## src/rtl/ttt_seq_pkg.sv

```systemverilog
// Shared types and constants for the tick sequencer: FSM states, default
// widths and the core's start/stop flag encoding.
package ttt_seq_pkg;

    localparam int ID_BITS     = 4;
    localparam int TOKENS_BITS = 8;

    localparam logic [1:0] SS_IDLE  = 2'b00;
    localparam logic [1:0] SS_START = 2'b01;
    localparam logic [1:0] SS_STOP  = 2'b10;
    localparam logic [1:0] SS_BOTH  = 2'b11;

    typedef enum logic [2:0] {
        IDLE,
        LOAD,
        START,
        RUN,
        DRAIN
    } state_e;

endpackage

```

## src/rtl/ttt_tick_divider.sv

```systemverilog
// Tick period counter: pulses tick_due once every tick_period clocks while
// enabled; a zero period or ena=0 parks the counter at tick_period.
module ttt_tick_divider #(
    parameter int PERIOD_BITS = 16
) (
    input  logic                   clk,
    input  logic                   rst_n,
    input  logic                   ena,
    input  logic [PERIOD_BITS-1:0] tick_period,
    output logic                   tick_due
);

    logic [PERIOD_BITS-1:0] cnt_q;
    logic [PERIOD_BITS-1:0] cnt_d;
    logic                   running;

    assign running  = ena && (tick_period != '0);
    assign tick_due = running && (cnt_q == PERIOD_BITS'(1));

    // A count of 0 only exists after reset, so it reloads like the terminal count.
    always_comb begin
        cnt_d = cnt_q;
        if (!running) begin
            cnt_d = tick_period;
        end else if (cnt_q <= PERIOD_BITS'(1)) begin
            cnt_d = tick_period;
        end else begin
            cnt_d = cnt_q - PERIOD_BITS'(1);
        end
    end

    always_ff @(posedge clk or negedge rst_n) begin
        if (!rst_n) begin
            cnt_q <= '0;
        end else begin
            cnt_q <= cnt_d;
        end
    end

endmodule

```

## src/rtl/ticktocktokens_sequencer.sv

```systemverilog
// Tick sequencer for the token-processor core: load tokens, run one evaluation,
// drain start/stop flags. Define TTT_SKIP_IDLE_EN to drop all-zero results.
module ticktocktokens_sequencer #(
    parameter int NUM_PROCESSORS = 10,
    parameter int ID_BITS        = ttt_seq_pkg::ID_BITS,
    parameter int TOKENS_BITS    = ttt_seq_pkg::TOKENS_BITS,
    parameter int PERIOD_BITS    = 16
) (
    input  logic                   clk,
    input  logic                   rst_n,
    input  logic                   ena,
    input  logic [PERIOD_BITS-1:0] tick_period,
    input  logic                   clr_overrun,
    input  logic                   in_valid,
    output logic                   in_ready,
    input  logic [TOKENS_BITS-1:0] in_tokens,
    output logic [ID_BITS-1:0]     core_processor_id,
    output logic [TOKENS_BITS-1:0] core_tokens_in,
    output logic                   core_tokens_valid,
    output logic                   core_hold,
    output logic                   core_tick,
    input  logic                   core_done,
    input  logic [1:0]             core_startstop,
    output logic                   out_valid,
    input  logic                   out_ready,
    output logic [ID_BITS-1:0]     out_id,
    output logic [1:0]             out_startstop,
    output logic                   busy,
    output logic                   overrun
);

    import ttt_seq_pkg::*;

    localparam logic [ID_BITS-1:0] LAST_ID = ID_BITS'(NUM_PROCESSORS - 1);

    state_e                 state_q, state_d;
    logic [ID_BITS-1:0]     idx_q, idx_d;
    logic [ID_BITS-1:0]     pid_q, pid_d;
    logic [TOKENS_BITS-1:0] tok_q, tok_d;
    logic                   tv_q, tv_d;
    logic                   tick_q, tick_d;
    logic                   ov_q, ov_d;
    logic [ID_BITS-1:0]     oid_q, oid_d;
    logic [1:0]             oss_q, oss_d;
    logic                   overrun_q, overrun_d;
    logic                   tick_due;
    logic                   skip;
    logic                   can_cap;

    ttt_tick_divider #(
        .PERIOD_BITS(PERIOD_BITS)
    ) u_divider (
        .clk        (clk),
        .rst_n      (rst_n),
        .ena        (ena),
        .tick_period(tick_period),
        .tick_due   (tick_due)
    );

    // During DRAIN the core is addressed straight from idx so its combinational
    // flags can be captured in the same cycle.
    assign core_processor_id = (state_q == DRAIN) ? idx_q : pid_q;
    assign core_tokens_in    = tok_q;
    assign core_tokens_valid = tv_q;
    assign core_hold         = (state_q != RUN);
    assign core_tick         = tick_q;
    assign in_ready          = (state_q == LOAD);
    assign out_valid         = ov_q;
    assign out_id            = oid_q;
    assign out_startstop     = oss_q;
    assign busy              = (state_q != IDLE);
    assign overrun           = overrun_q;

    always_comb begin
        state_d   = state_q;
        idx_d     = idx_q;
        pid_d     = pid_q;
        tok_d     = tok_q;
        tv_d      = 1'b0;
        tick_d    = 1'b0;
        oid_d     = oid_q;
        oss_d     = oss_q;
        ov_d      = ov_q && !out_ready;
        overrun_d = overrun_q;
        can_cap   = !ov_q || out_ready;
`ifdef TTT_SKIP_IDLE_EN
        skip      = (core_startstop == SS_IDLE);
`else
        skip      = 1'b0;
`endif

        // A set in the same cycle as a clear must win, hence the ordering.
        if (clr_overrun) begin
            overrun_d = 1'b0;
        end
        if (tick_due && (state_q != IDLE)) begin
            overrun_d = 1'b1;
        end

        unique case (state_q)
            IDLE: begin
                if (tick_due) begin
                    idx_d   = '0;
                    state_d = LOAD;
                end
            end
            LOAD: begin
                if (in_valid) begin
                    pid_d = idx_q;
                    tok_d = in_tokens;
                    tv_d  = 1'b1;
                    idx_d = idx_q + 1'b1;
                    if (idx_q == LAST_ID) begin
                        state_d = START;
                    end
                end
            end
            START: begin
                tick_d  = 1'b1;
                state_d = RUN;
            end
            RUN: begin
                if (core_done && !tick_q) begin
                    idx_d   = '0;
                    state_d = DRAIN;
                end
            end
            DRAIN: begin
                if (skip || can_cap) begin
                    if (!skip) begin
                        ov_d  = 1'b1;
                        oid_d = idx_q;
                        oss_d = core_startstop;
                    end
                    idx_d = idx_q + 1'b1;
                    if (idx_q == LAST_ID) begin
                        state_d = IDLE;
                    end
                end
            end
            default: state_d = IDLE;
        endcase
    end

    always_ff @(posedge clk or negedge rst_n) begin
        if (!rst_n) begin
            state_q   <= IDLE;
            idx_q     <= '0;
            pid_q     <= '0;
            tok_q     <= '0;
            tv_q      <= 1'b0;
            tick_q    <= 1'b0;
            ov_q      <= 1'b0;
            oid_q     <= '0;
            oss_q     <= 2'b00;
            overrun_q <= 1'b0;
        end else begin
            state_q   <= state_d;
            idx_q     <= idx_d;
            pid_q     <= pid_d;
            tok_q     <= tok_d;
            tv_q      <= tv_d;
            tick_q    <= tick_d;
            ov_q      <= ov_d;
            oid_q     <= oid_d;
            oss_q     <= oss_d;
            overrun_q <= overrun_d;
        end
    end

endmodule

```

## config.mk

```make
export PLATFORM = ihp-sg13g2
export DESIGN_NAME = ticktocktokens_sequencer
export DESIGN_NICKNAME = d
export VERILOG_FILES = /design/src/rtl/ttt_seq_pkg.sv /design/src/rtl/ttt_tick_divider.sv /design/src/rtl/ticktocktokens_sequencer.sv
export SDC_FILE = /design/constraint.sdc
export NUM_CORES = 1
export LEC_CHECK = 0
export ABC_AREA = 1
export CORE_ASPECT_RATIO = 1.4
export CORE_MARGIN = 20
export CORE_UTILIZATION = 61
export CTS_CLUSTER_DIAMETER = 120
export DETAILED_ROUTE_END_ITERATION = 8
export DONT_BUFFER_PORTS = 1
export PLACE_DENSITY = 0.8
export SLEW_MARGIN = 40
export SYNTH_ARGS = -nofsm -noshare
export SYNTH_HDL_FRONTEND = slang
export SYNTH_SLANG_ARGS = --single-unit
```

## constraint.sdc

```tcl
create_clock -name clk -period 1.9 [get_ports clk]
set_clock_uncertainty 0.15 [all_clocks]
set_input_delay 0.38 -clock clk [delete_from_list [all_inputs] [get_ports clk]]
set_output_delay 0.38 -clock clk [all_outputs]
set_load 0.005 [all_outputs]
```

# After elaboration in Yosys (flattened, before gate mapping)
# Index checks and enable logic that the tools add are counted.
[word_totals] reg_bits=45 latchBits=0 mem_bits_rw=0 mem_bits_ro=0 input_bits=33 out_inout_bits=25 word_cells=67 n_memories=0
[op_classes] addsub=2 mul=0 n_div=0 order_cmp=1 eq_ne=13 shifts=0 mux=22 n_bitwise=0 reduce_logical=18
[op_table] cell="16-bit two-way mux" count=2
[op_table] cell="4-bit two-way mux" count=5
[op_table] cell="3-bit two-way mux" count=6
[op_table] cell="16-bit by 1-bit == test with 1-bit output, second input constant" count=1
[op_table] cell="16-bit by 1-bit <= comparator with 1-bit output, second input constant" count=1
[op_table] cell="4-bit one-hot mux with 4 select lines" count=1
[op_table] cell="16-bit nonzero test" count=1
[op_table] cell="16-bit by 1-bit subtractor with 16-bit output, second input constant" count=1
[op_table] cell="3-bit one-hot mux with 5 select lines" count=1
[op_table] cell="2-bit inequality test, second input constant" count=4
[op_table] cell="1-bit two-way mux" count=7
[op_table] cell="3-bit by 2-bit == test with 1-bit output, second input constant" count=2
[op_table] cell="6-bit AND reduction" count=1
[op_table] cell="1-bit logical AND" count=5
[op_table] cell="5-bit AND reduction" count=1
[op_table] cell="4-bit by 1-bit adder with 4-bit output, second input constant" count=1
[op_table] cell="4-bit == test, second input constant" count=1
[op_table] cell="2-bit by 1-bit inequality test with 1-bit output, second input constant" count=2
[op_table] cell="2-bit AND reduction" count=2
[op_table] cell="4-bit nonzero test" count=1
[op_table] cell="3-bit by 1-bit == test with 1-bit output, second input constant" count=1
[op_table] cell="3-bit == test, second input constant" count=1
[op_table] cell="1-bit logical NOT" count=3
[op_table] cell="3-bit logical NOT" count=1
[op_table] cell="4 further kinds" count=4

# Logic depth before layout (Yosys ltp)
# Gate-level depths: netlist of the first run.
[logic_depth] depth_word=5 mapped_depth=10 depth_no_buf=10

# Cells and area by module
# A second synthesis of the first run with hierarchy kept.
[hier_totals] hier_cells=287 area_unflattened_um2=4443.5
[modules_own_cells] module="ticktocktokens_sequencer" n_inst=1 cells_per_inst=142 area_each_um2=2451.3 seq_area_each_um2=1420.7
[modules_own_cells] module="ttt_tick_divider" n_inst=1 cells_per_inst=145 area_each_um2=1992.2 seq_area_each_um2=783.8

# Worst setup path after synthesis of the first run
# Ideal clock, no wire load.
[synth_timing] path_type="input to register" from="in tick_period[11]" to="reg u_divider.cnt_q[1]" setup_ns=0.127 arrival_time_ns=1.093 t_required_ns=1.623 path_slack_ns=0.530 stages=8 path_buffers=1 path_cell_list="nor2_1 -> nand2_1 -> nor2_1 -> a21oi_1 -> nor2b_1 -> nand2_2 -> buf_8 -> o21ai_1"
[synth_between] elab_chain_len=3
[synth_lines] element="from (decl)" line="ticktocktokens_sequencer.sv:12" text="input logic [PERIOD_BITS-1:0] tick_period,"
[synth_lines] element="16-bit nonzero test" line="ttt_tick_divider.sv:17" text="assign running = ena && (tick_period != '0);"
[synth_lines] element="1-bit logical AND" line="ttt_tick_divider.sv:17"
[synth_lines] element="16-bit two-way mux" line="ttt_tick_divider.sv:23" text="if (!running) begin"
[synth_lines] element="via u_divider.cnt_d[1]" line="ttt_tick_divider.sv:14" text="logic [PERIOD_BITS-1:0] cnt_d;"
[synth_lines] element="to (signal assigned)" line="ttt_tick_divider.sv:36" text="cnt_q <= cnt_d;"
[synth_lines] element="to (decl)" line="ttt_tick_divider.sv:13" text="logic [PERIOD_BITS-1:0] cnt_q;"
# The timed path passes the listed nets, and every way through them passes these cells.
# A chain may end at the register's enable or synchronous reset.

# Final worst setup path of the first run
[layout_timing] from="reg state_q[2]" to="out core_processor_id[1]"
[layout_between] elab_chain_len=2
[layout_lines] element="from (decl)" line="ticktocktokens_sequencer.sv:36" text="state_e state_q, state_d;"
[layout_lines] element="from (signal assigned)" line="ticktocktokens_sequencer.sv:158" text="state_q <= state_d;"
[layout_lines] element="3-bit == test" line="ticktocktokens_sequencer.sv:62" text="assign core_processor_id = (state_q == DRAIN) ? idx_q : pid_q;"
[layout_lines] element="4-bit two-way mux" line="ticktocktokens_sequencer.sv:62"
[layout_lines] element="to (decl)" line="ticktocktokens_sequencer.sv:17" text="output logic [ID_BITS-1:0] core_processor_id,"
# Every way passes these cells.

==> impl_metrics.ini, run 1 <==
[placement]
dp.cells = 263
postPlaceCellArea_mm2 = 0.00412
place_ws_ns = 0.337
numPortBuffers = 0
dp_hpwl_um = 5340
gp_congestion = 0.509

[clocking]
cts_tree = built
numCtsBuffers = 9
holdBufCountCts = 0
clock_latency_ns = 0.23
post-cts-setup-buffers = 0
ctsResizeCount = 0
path_clk_slew_ns = 0.04
htreeDepth = 3
cts_root_buffer = buf_4
clock_sinks = 45
clk_path_buf_depth = 2

[floorplanning]
num_io_pins = 58
die_x_um = 110
tap_cells = 0
core_area_mm2 = 0.00653
start_util_pct = 63.3
die-area_mm2 = 0.0151
die_h_um = 137
rows = 25

[drt]
wl_um = 6820
first_pass_iters = 4
drc = 0
final_antenna_net_count = 0
wl_per_cell_um = 24.8
vias_per_cell = 6.15
vias = 1690
drt_iter0_markers = 108

[worst_hold_path]
min_path_type = input pin to flop

[sta]
fin_crit_sh_pct = 92.7
max_freq_ghz = 0.568
tns_ns = 0
period_minus_slack_ns = 1.76
tightestPinTransition_ns = 0.376
finalMaxSlewViolations = 0
timing.final.hold_violations = 0
setup_ws_ns = 0.138
drv_fanout = 0
setup-violations-final = 0
rsz0062_at_grt = no
slew-limit-headroom_pct = 85.0

[layout]
drive_gt1_share_pct = 8.36
layoutNonFillerInstCount = 275
area_growth_syn_to_layout_pct = 3.29
final_cell_area_mm2 = 0.00427
fill_cells = 325
nets = 307
multi_input_area_mm2 = 0.00169
antenna_cells = 0
regArea_mm2 = 0.00220

[synthesis]
synthCells = 258
syn_nets = 291
syn-cell-area_mm2 = 0.00414
synthFlopType = dfrbpq_1
synth_top_area_cell = dfrbpq_1
yosys_warnings = 1
synth_area_leaders = dfrbpq_1 (53%), nand2_1 (7.2%), nor2_1 (6.0%)
synth_cell_types = 19
syn_area_per_cell_um2 = 16.0
synth_top_area_share_pct = 53.3
yosysSeqAreaShare_pct = 53.3
ys_ff_latch = 45
synth.most_common_cell = dfrbpq_1
synth_commonest_cells = dfrbpq_1 (45), nand2_1 (41), nor2_1 (34)

[worst_setup_path]
critPathBufInv = 2
worst-setup-path-type = flop to output port
cp.required_ns = 1.37
path_delay_family = simple AND/OR/NAND/NOR gates
cp_max_fo = 8
start_kind = flop
critical_path.slowest_cell = nor3_1
endpoint_kind = output port
path_cells = inv_1 -> nor3_1 -> buf_1 -> nor2_1 -> a21oi_1
critPathMaxStageDelay_ns = 0.31
crit_arrival_ns = 1.23

[global_routing]
first_global_vias = 1598
grt_max_degree = 46
grt_usage_pct = 6.37
grt_overflow = 0
antenna_found_initial = 0
grt_pass1_wl_um = 10600

[pwr]
p_per_area_mw_per_mm2 = 636
leakage_nw = 160
vdd_ir_drop_max_v = 0.00565

[run_status]
status = completed

[run]
maxCapViolCount = 0
==> sequential cells by signal (all words and copies together) (netlist names) <==
signal,cells
out_startstop,2
state_q,3
pid_q,4
core_tick,1
overrun,1
core_tokens_valid,1
out_valid,1
u_divider.cnt_q,16
out_id,4
core_tokens_in,8
idx_q,4
==> kinds of logic (layout without fill, tap and decap cells) <==
kind of cell | Yosys count | count (layout) | share of synthesized area, %
AO/OA/AOI/OAI | 38 | 38 | 8.47
XOR/XNOR | 11 | 11 | 3.86
buffers and inverters | 34 | 51 | 5.88
flip-flops | 45 | 45 | 53.3
multiplexers | 10 | 10 | 4.39
AND/OR/NAND/NOR | 120 | 120 | 24.1
==> where the power goes <==
part	total (mW)	internal (mW)	switching (mW)
registers	1.77	1.64	0.129
clock network	0.382	0.179	0.203
logic	0.564	0.234	0.330
==> worst reg2reg max path: cells and delay by family (launching register included) <==
family                 cells  stage delay (ns)
DFF                        1             0.21
and+or+nand+nor            4             0.51
AOI/OAI and AO/OA          1             0.28
buffers and inverters      2             0.22
==> metrics by stage <==
step,power [mW],utilization (%),hold slack (ns)
2_1_floorplan,2.20,-,0.123
3_3_place_gp,2.34,63.1,0.143
3_5_place_dp,2.36,63.1,0.145
4_1_cts,2.74,65.4,0.0842
5_1_grt,2.85,65.4,0.0684
6_report,2.72,65.4,0.0887
==> path summary, 6_finish.rpt <==
path,from,end,slack [ns],cells after the start
min reg2reg,pid_q[0],pid_q[0],0.16,2
max,state_q[2],core_processor_id[1],0.14,5
min in group asynchronous,rst_n,u_divider.cnt_q[14],0.10,0
min,tick_period[6],u_divider.cnt_q[6],0.09,2
max in group asynchronous,rst_n,u_divider.cnt_q[10],1.46,0
max reg2reg,state_q[2],idx_q[1],0.40,7
==> per-layer routing <==
metal	GRT usage [%]	routed length, um	vias up
Metal4	0	111	0
Metal2	19.1	4150	757
Metal5	0	0	-
Metal1	-	-	913
Metal3	7.87	2560	20
==> layout by cell type (no fill, tap or decap) <==
cell type,n
nand2_2,10
nor2b_1,4
buf_1,9
inv_1,32
xor2_1,4
nor3_1,4
nand3_1,10
nand2_1,41
nor2_1,34
a221oi_1,1
nand4_1,11
nor2_2,3
dfrbpq_1,45
a21oi_1,14
xnor2_1,7
buf_4,9
buf_2,1
nand2b_1,3
o21ai_1,23
mux2_1,10
==> area by class of cell <==
cell class	instances	share of cell area [%]
multi-input combinational	179	39.5
sequential	45	51.6
timing repair buffer	10	1.74
clock inverter	3	0.382
clock buffer	9	3.06
inverter	29	3.70
Power figures use the tool's default switching activity.
==> run 2: changes to the inputs <==
--- a/config.mk
+++ b/config.mk
@@ -6,13 +6,14 @@
 export NUM_CORES = 1
 export LEC_CHECK = 0
 export ABC_AREA = 1
+export CAP_MARGIN = 30
 export CORE_ASPECT_RATIO = 1.4
 export CORE_MARGIN = 20
-export CORE_UTILIZATION = 61
-export CTS_CLUSTER_DIAMETER = 120
+export CORE_UTILIZATION = 55
+export CTS_CLUSTER_DIAMETER = 60
 export DETAILED_ROUTE_END_ITERATION = 8
 export DONT_BUFFER_PORTS = 1
-export PLACE_DENSITY = 0.8
+export PLACE_DENSITY = 0.76
 export SLEW_MARGIN = 40
 export SYNTH_ARGS = -nofsm -noshare
 export SYNTH_HDL_FRONTEND = slang
==> constraint.sdc (replaced) <==
create_clock -name clk -period 1.4 [get_ports clk]
set_clock_uncertainty 0.15 [all_clocks]
set_input_delay 0.28 -clock clk [delete_from_list [all_inputs] [get_ports clk]]
set_output_delay 0.28 -clock clk [all_outputs]
set_load 0.005 [all_outputs]
==> run 2 against run 1 <==
Compared with the run above: via count up 5.1%; worst setup slack got worse by 0.089 ns; count of clock-buffer cells in the layout is the same; sequential share of layout area fell by 4.8 points; die area increased by 7.3%; utilization is 0.50 points higher; critical path depth is 3 higher; global-route usage is 0.16 points higher; total power rose by 42%; critical path type is now flop to flop; critical endpoint is now u_divider.cnt_q[11]; largest cell class unchanged; largest power group unchanged; highest routed layer unchanged.
==> impl_metrics.ini, run 2 (synthesized netlist as in run 1, its figures left out) <==
[pwr]
report.power.total_mw = 3.85
leakage_nw = 179
p_per_area_mw_per_mm2 = 815
vdd_ir_drop_max_v = 0.0125

[clocking]
clock_sinks = 45
clk_path_buf_depth = 2
numCtsBuffers = 9
cts_tree = built
cts_root_buffer = buf_4
clock_latency_ns = 0.22
htreeDepth = 3
path_clk_slew_ns = 0.05

[worst_hold_path]
min_path_type = input pin to async pin

[layout]
antenna_cells = 0
regMostFlops = u_divider.cnt_q
area_growth_syn_to_layout_pct = 14.3
final_common_cell = dfrbpq_1
mostFrequentLayoutCells = dfrbpq_1 (41), nand2_1 (40), inv_1 (31), nor2_1 (31), o21ai_1 (23)
nets = 335
drive_gt1_share_pct = 14.9
final_cell_area_mm2 = 0.00472
largest_reg_flops = 16

[drt]
vias_per_cell = 5.86
wl_per_cell_um = 24.2
first_pass_iters = 4
wl_um = 7330
drc = 0
vias = 1776
final_antenna_net_count = 0
drt_iter0_markers = 121

[placement]
dp_hpwl_um = 5530
gp_congestion = 0.510
postPlaceCellArea_mm2 = 0.00422
numPortBuffers = 0

[worst_setup_path]
path_cells = inv_1 -> nand4_1 -> nor2_2 -> nand4_1 -> nand2_2 -> buf_4 -> nand2_2 -> o21ai_1
crit_arrival_ns = 1.30
critical_path.slowest_cell = nand4_1
critPathMaxStageDelay_ns = 0.20
critPathBufInv = 2
worst-setup-path-type = flop to flop
cp.required_ns = 1.35
ff2ff_path_depth = 8
start_kind = flop
ff2ff_setup_slack_ns = 0.05
startpoint = u_divider.cnt_q[5]
endpoint_kind = flop
cp_max_fo = 8
path_delay_family = simple AND/OR/NAND/NOR gates
cp_num_cells = 8
crit-reg2reg-launch = u_divider.cnt_q[5]

[run_status]
status = completed

[floorplanning]
core_area_mm2 = 0.00717
tap_cells = 0
rows = 26
die_h_um = 143
die-area_mm2 = 0.0162
start_util_pct = 57.7
die_x_um = 113
num_io_pins = 58

[global_routing]
grt_pass1_wl_um = 11500
antenna_found_initial = 0
grt_max_degree = 46
grt_overflow = 0
first_global_vias = 1775
grt_usage_pct = 6.53

[sta]
period_minus_slack_ns = 1.35
fin_crit_sh_pct = 96.5
timing.final.hold_violations = 0
finalMaxSlewViolations = 0
max_freq_ghz = 0.740
slew-limit-headroom_pct = 90.5
tightestPinTransition_ns = 0.239
rsz0062_at_grt = yes
setup-violations-final = 0
drv_fanout = 0

[run]
maxCapViolCount = 0
-- run 2: changes by cell type in the layout (fill, tap and decap cells not counted), sizes merged --
cell / delta
buf: +16
dlygate4sd3: +12
-- run 2: repair_timing --
item                       CTS  global route
pin swaps                    0             5
hold buffers                11             1
resized for setup            8            14
setup buffers                1             6
hold endpoints to repair    11             1
setup endpoints to repair    7            24
-- run 2: layout make-up --
class,instances,area [um^2]
fillers,359,2450
flip-flops and latches,45,2210
multi-input cells,179,1740
repair buffers,38,468
inverters,29,160
clock buffers,9,131
clock inverters,3,16.3
-- run 2: report_power, final --
group          switching, mW  total [mW]  internal [mW]
logic                  0.495       0.924          0.429
clock network          0.271       0.513          0.243
registers              0.183        2.42           2.23
total                  0.949        3.85           2.90
-- run 2: final timing paths --
kind                                  endpoint
min in group clk           u_divider.cnt_q[13]
max in group asynchronous             pid_q[1]
min                        u_divider.cnt_q[12]
min reg2reg                u_divider.cnt_q[15]
max reg2reg                u_divider.cnt_q[11]
max                        u_divider.cnt_q[11]
-- run 2: routing by layer --
metal   vias to the layer above  routed length, um  track usage [%]
Metal1                      965                  -                -
Metal2                      781               4420             19.3
Metal3                       30               2750             8.23
Metal4                        0                165                0
Metal5                        -                  0                0
-- run 2: stage by stage --
stage	worst slack (ns)	util (%)	hold WS, ns	cells	TNS (ns)
finish	0.0496	65.9	0.00391	303	0
global route	-0.0267	65.9	0.00205	303	-0.104
CTS	0.00874	64.1	0.00538	296	0
detailed placement	-0.000414	58.9	0.137	272	-0.000414
global placement	0.0261	58.9	0.140	272	0
floorplan	0.0931	-	0.123	258	0
==> run 3: changes to the inputs <==
--- a/config.mk
+++ b/config.mk
@@ -5,15 +5,14 @@
 export SDC_FILE = /design/constraint.sdc
 export NUM_CORES = 1
 export LEC_CHECK = 0
-export ABC_AREA = 1
 export CAP_MARGIN = 30
 export CORE_ASPECT_RATIO = 1.4
 export CORE_MARGIN = 20
-export CORE_UTILIZATION = 55
+export CORE_UTILIZATION = 56
 export CTS_CLUSTER_DIAMETER = 60
 export DETAILED_ROUTE_END_ITERATION = 8
 export DONT_BUFFER_PORTS = 1
-export PLACE_DENSITY = 0.76
+export PLACE_DENSITY = 0.78
 export SLEW_MARGIN = 40
 export SYNTH_ARGS = -nofsm -noshare
 export SYNTH_HDL_FRONTEND = slang
==> run 3 against run 2 <==
Compared with the run above: the run now ends with max-fanout violations unresolved; total power is 34% lower; die area fell by 0.90%; via count decreased by 4.7%; count of clock-buffer cells in the layout is the same; cell count decreased by 17%; worst setup slack got worse by 0.010 ns; register-to-register slack barely moved; combinational power down 82%; highest routed layer is now Metal5.
==> impl_metrics.ini, run 3 <==
[run_status]
status = complete, but fails checks
violations = max-fanout violations

[worst_setup_path]
endpoint_kind = flop
crit_arrival_ns = 1.32
crit_top_cell = nor3_1
worst-setup-path-type = flop to flop
path_delay_family = simple AND/OR/NAND/NOR gates
critPathBufInv = 1
cp.required_ns = 1.36
startpoint = u_divider.cnt_q[0]
path_cells = buf_1 -> nor3_1 -> nand2b_1 -> nor3_1 -> xor2_1 -> mux2_1
crit-reg2reg-launch = u_divider.cnt_q[0]
start_kind = flop
critPathMaxStageDelay_ns = 0.21
critical_path.slowest_cell = dfrbpq_1
cp_max_fo = 4

[synthesis]
synth_area_leaders = dfrbpq_1 (53%), mux2_1 (12%), mux2_2 (2.9%)
synth.most_common_cell = dfrbpq_1
synth_top_area_share_pct = 53.1
syn-cell-area_mm2 = 0.00415
syn_area_per_cell_um2 = 19.4
synthCells = 214
synth_top_area_cell = dfrbpq_1
synthFlopType = dfrbpq_1
synth_cell_types = 31
synth_commonest_cells = dfrbpq_1 (45), mux2_1 (28), nand2b_1 (13)
ys_ff_latch = 45
yosys_warnings = 1
syn_nets = 247
yosysSeqAreaShare_pct = 53.1

[clocking]
cts_tree = built
cts_root_buffer = buf_4
numCtsBuffers = 9
clk_path_buf_depth = 2
path_clk_slew_ns = 0.05
htreeDepth = 3
clock_sinks = 45
clock_latency_ns = 0.23

[sta]
tightestPinTransition_ns = 0.533
finalMaxSlewViolations = 0
timing.final.hold_violations = 0
slew-limit-headroom_pct = 78.8
setup_ws_ns = 0.0395
period_minus_slack_ns = 1.36
setup-violations-final = 0
tns_ns = 0
drv_fanout = 1
fin_crit_sh_pct = 97.2
max_freq_ghz = 0.735

[layout]
largest_reg_flops = 16
nets = 284
regMostFlops = u_divider.cnt_q
final_common_cell = dfrbpq_1
drive_gt1_share_pct = 12.3
area_growth_syn_to_layout_pct = 10.6
fill_cells = 355
mostFrequentLayoutCells = dfrbpq_1 (44), mux2_1 (28), buf_1 (22), nand2b_1 (13), o21ai_1 (12)
antenna_cells = 0
final_cell_area_mm2 = 0.00459

[placement]
place_ws_ns = -0.00430
gp_congestion = 0.507
dp_hpwl_um = 5620
postPlaceCellArea_mm2 = 0.00427
numPortBuffers = 0

[drt]
vias = 1692
vias_per_cell = 6.71
drc = 0
wl_um = 7450
first_pass_iters = 4
wl_per_cell_um = 29.5
drt_iter0_markers = 74
final_antenna_net_count = 0

[global_routing]
grt_usage_pct = 6.47
first_global_vias = 1619
grt_max_degree = 46
grt_pass1_wl_um = 10700
grt_overflow = 0
antenna_found_initial = 0

[floorplanning]
num_io_pins = 58
tap_cells = 0
start_util_pct = 58.3
die-area_mm2 = 0.0160
core_area_mm2 = 0.00712
die_h_um = 142
die_x_um = 113
rows = 26

[pwr]
p_per_area_mw_per_mm2 = 550
report.power.total_mw = 2.53
leakage_nw = 182
vdd_ir_drop_max_v = 0.00297

[worst_hold_path]
min_path_type = input pin to async pin

[run]
maxCapViolCount = 0
[run 3: final timing paths]
kind                                        to  slack (ns)  cells past startpoint
min in group clk           u_divider.cnt_q[15]        0.03                      1
max in group asynchronous            core_tick        0.21                      1
setup reg to reg            u_divider.cnt_q[6]        0.04                      6
hold reg to reg            u_divider.cnt_q[14]        0.15                      2
hold / removal                        idx_q[1]       0.003                      0
setup / recovery            u_divider.cnt_q[6]        0.04                      6
[run 3: stage by stage]
stage / util [%] / hold WS, ns / cells
floorplan: - / 0.120 / 214
CTS: 62.5 / 0.00644 / 244
detailed placement: 60.0 / 0.139 / 230
finish: 64.5 / 0.00252 / 252
global placement: 60.0 / 0.141 / 230
global route: 64.5 / -0.00394 / 252
[run 3: what timing repair did]
item | in CTS | in global routing
endpoints found under the hold margin | 1 | 25
resized for setup | 1 | 5
setup buffers | 1 | 2
hold buffers | 1 | 6
setup endpoints to repair | 4 | 21
pin swaps | 1 | 4
[run 3: area by class of cell]
class,instances,area (um^2),area share [%]
flip-flops and latches,45,2210,48.0
multi-input cells,153,1860,40.6
repair buffers,34,334,7.27
clock buffers,9,131,2.84
inverters,8,43.5,0.948
clock inverters,3,16.3,0.355
[run 3: cell families after synthesis]
family                    count (synthesis)  share of synthesized area (%)
DFF                                      45                           53.1
and+or+nand+nor                          79                           18.1
buffers and inverters                    16                           2.88
xor gates and xnor gates                  9                           3.14
muxes                                    34                           15.1
AOI/OAI and AO/OA                        31                           7.68
[run 3: layer usage]
metal	vias up	wire length, um	global-route usage, %
Metal2	759	4110	18.1
Metal1	878	-	-
Metal3	51	2990	8.99
Metal4	4	312	0
Metal5	-	35	0
[run 3: power breakdown]
group          switching (mW)  internal, mW  total (mW)
clock network           0.271         0.242       0.514
registers              0.0418          1.80        1.84
logic                  0.0679         0.101       0.169
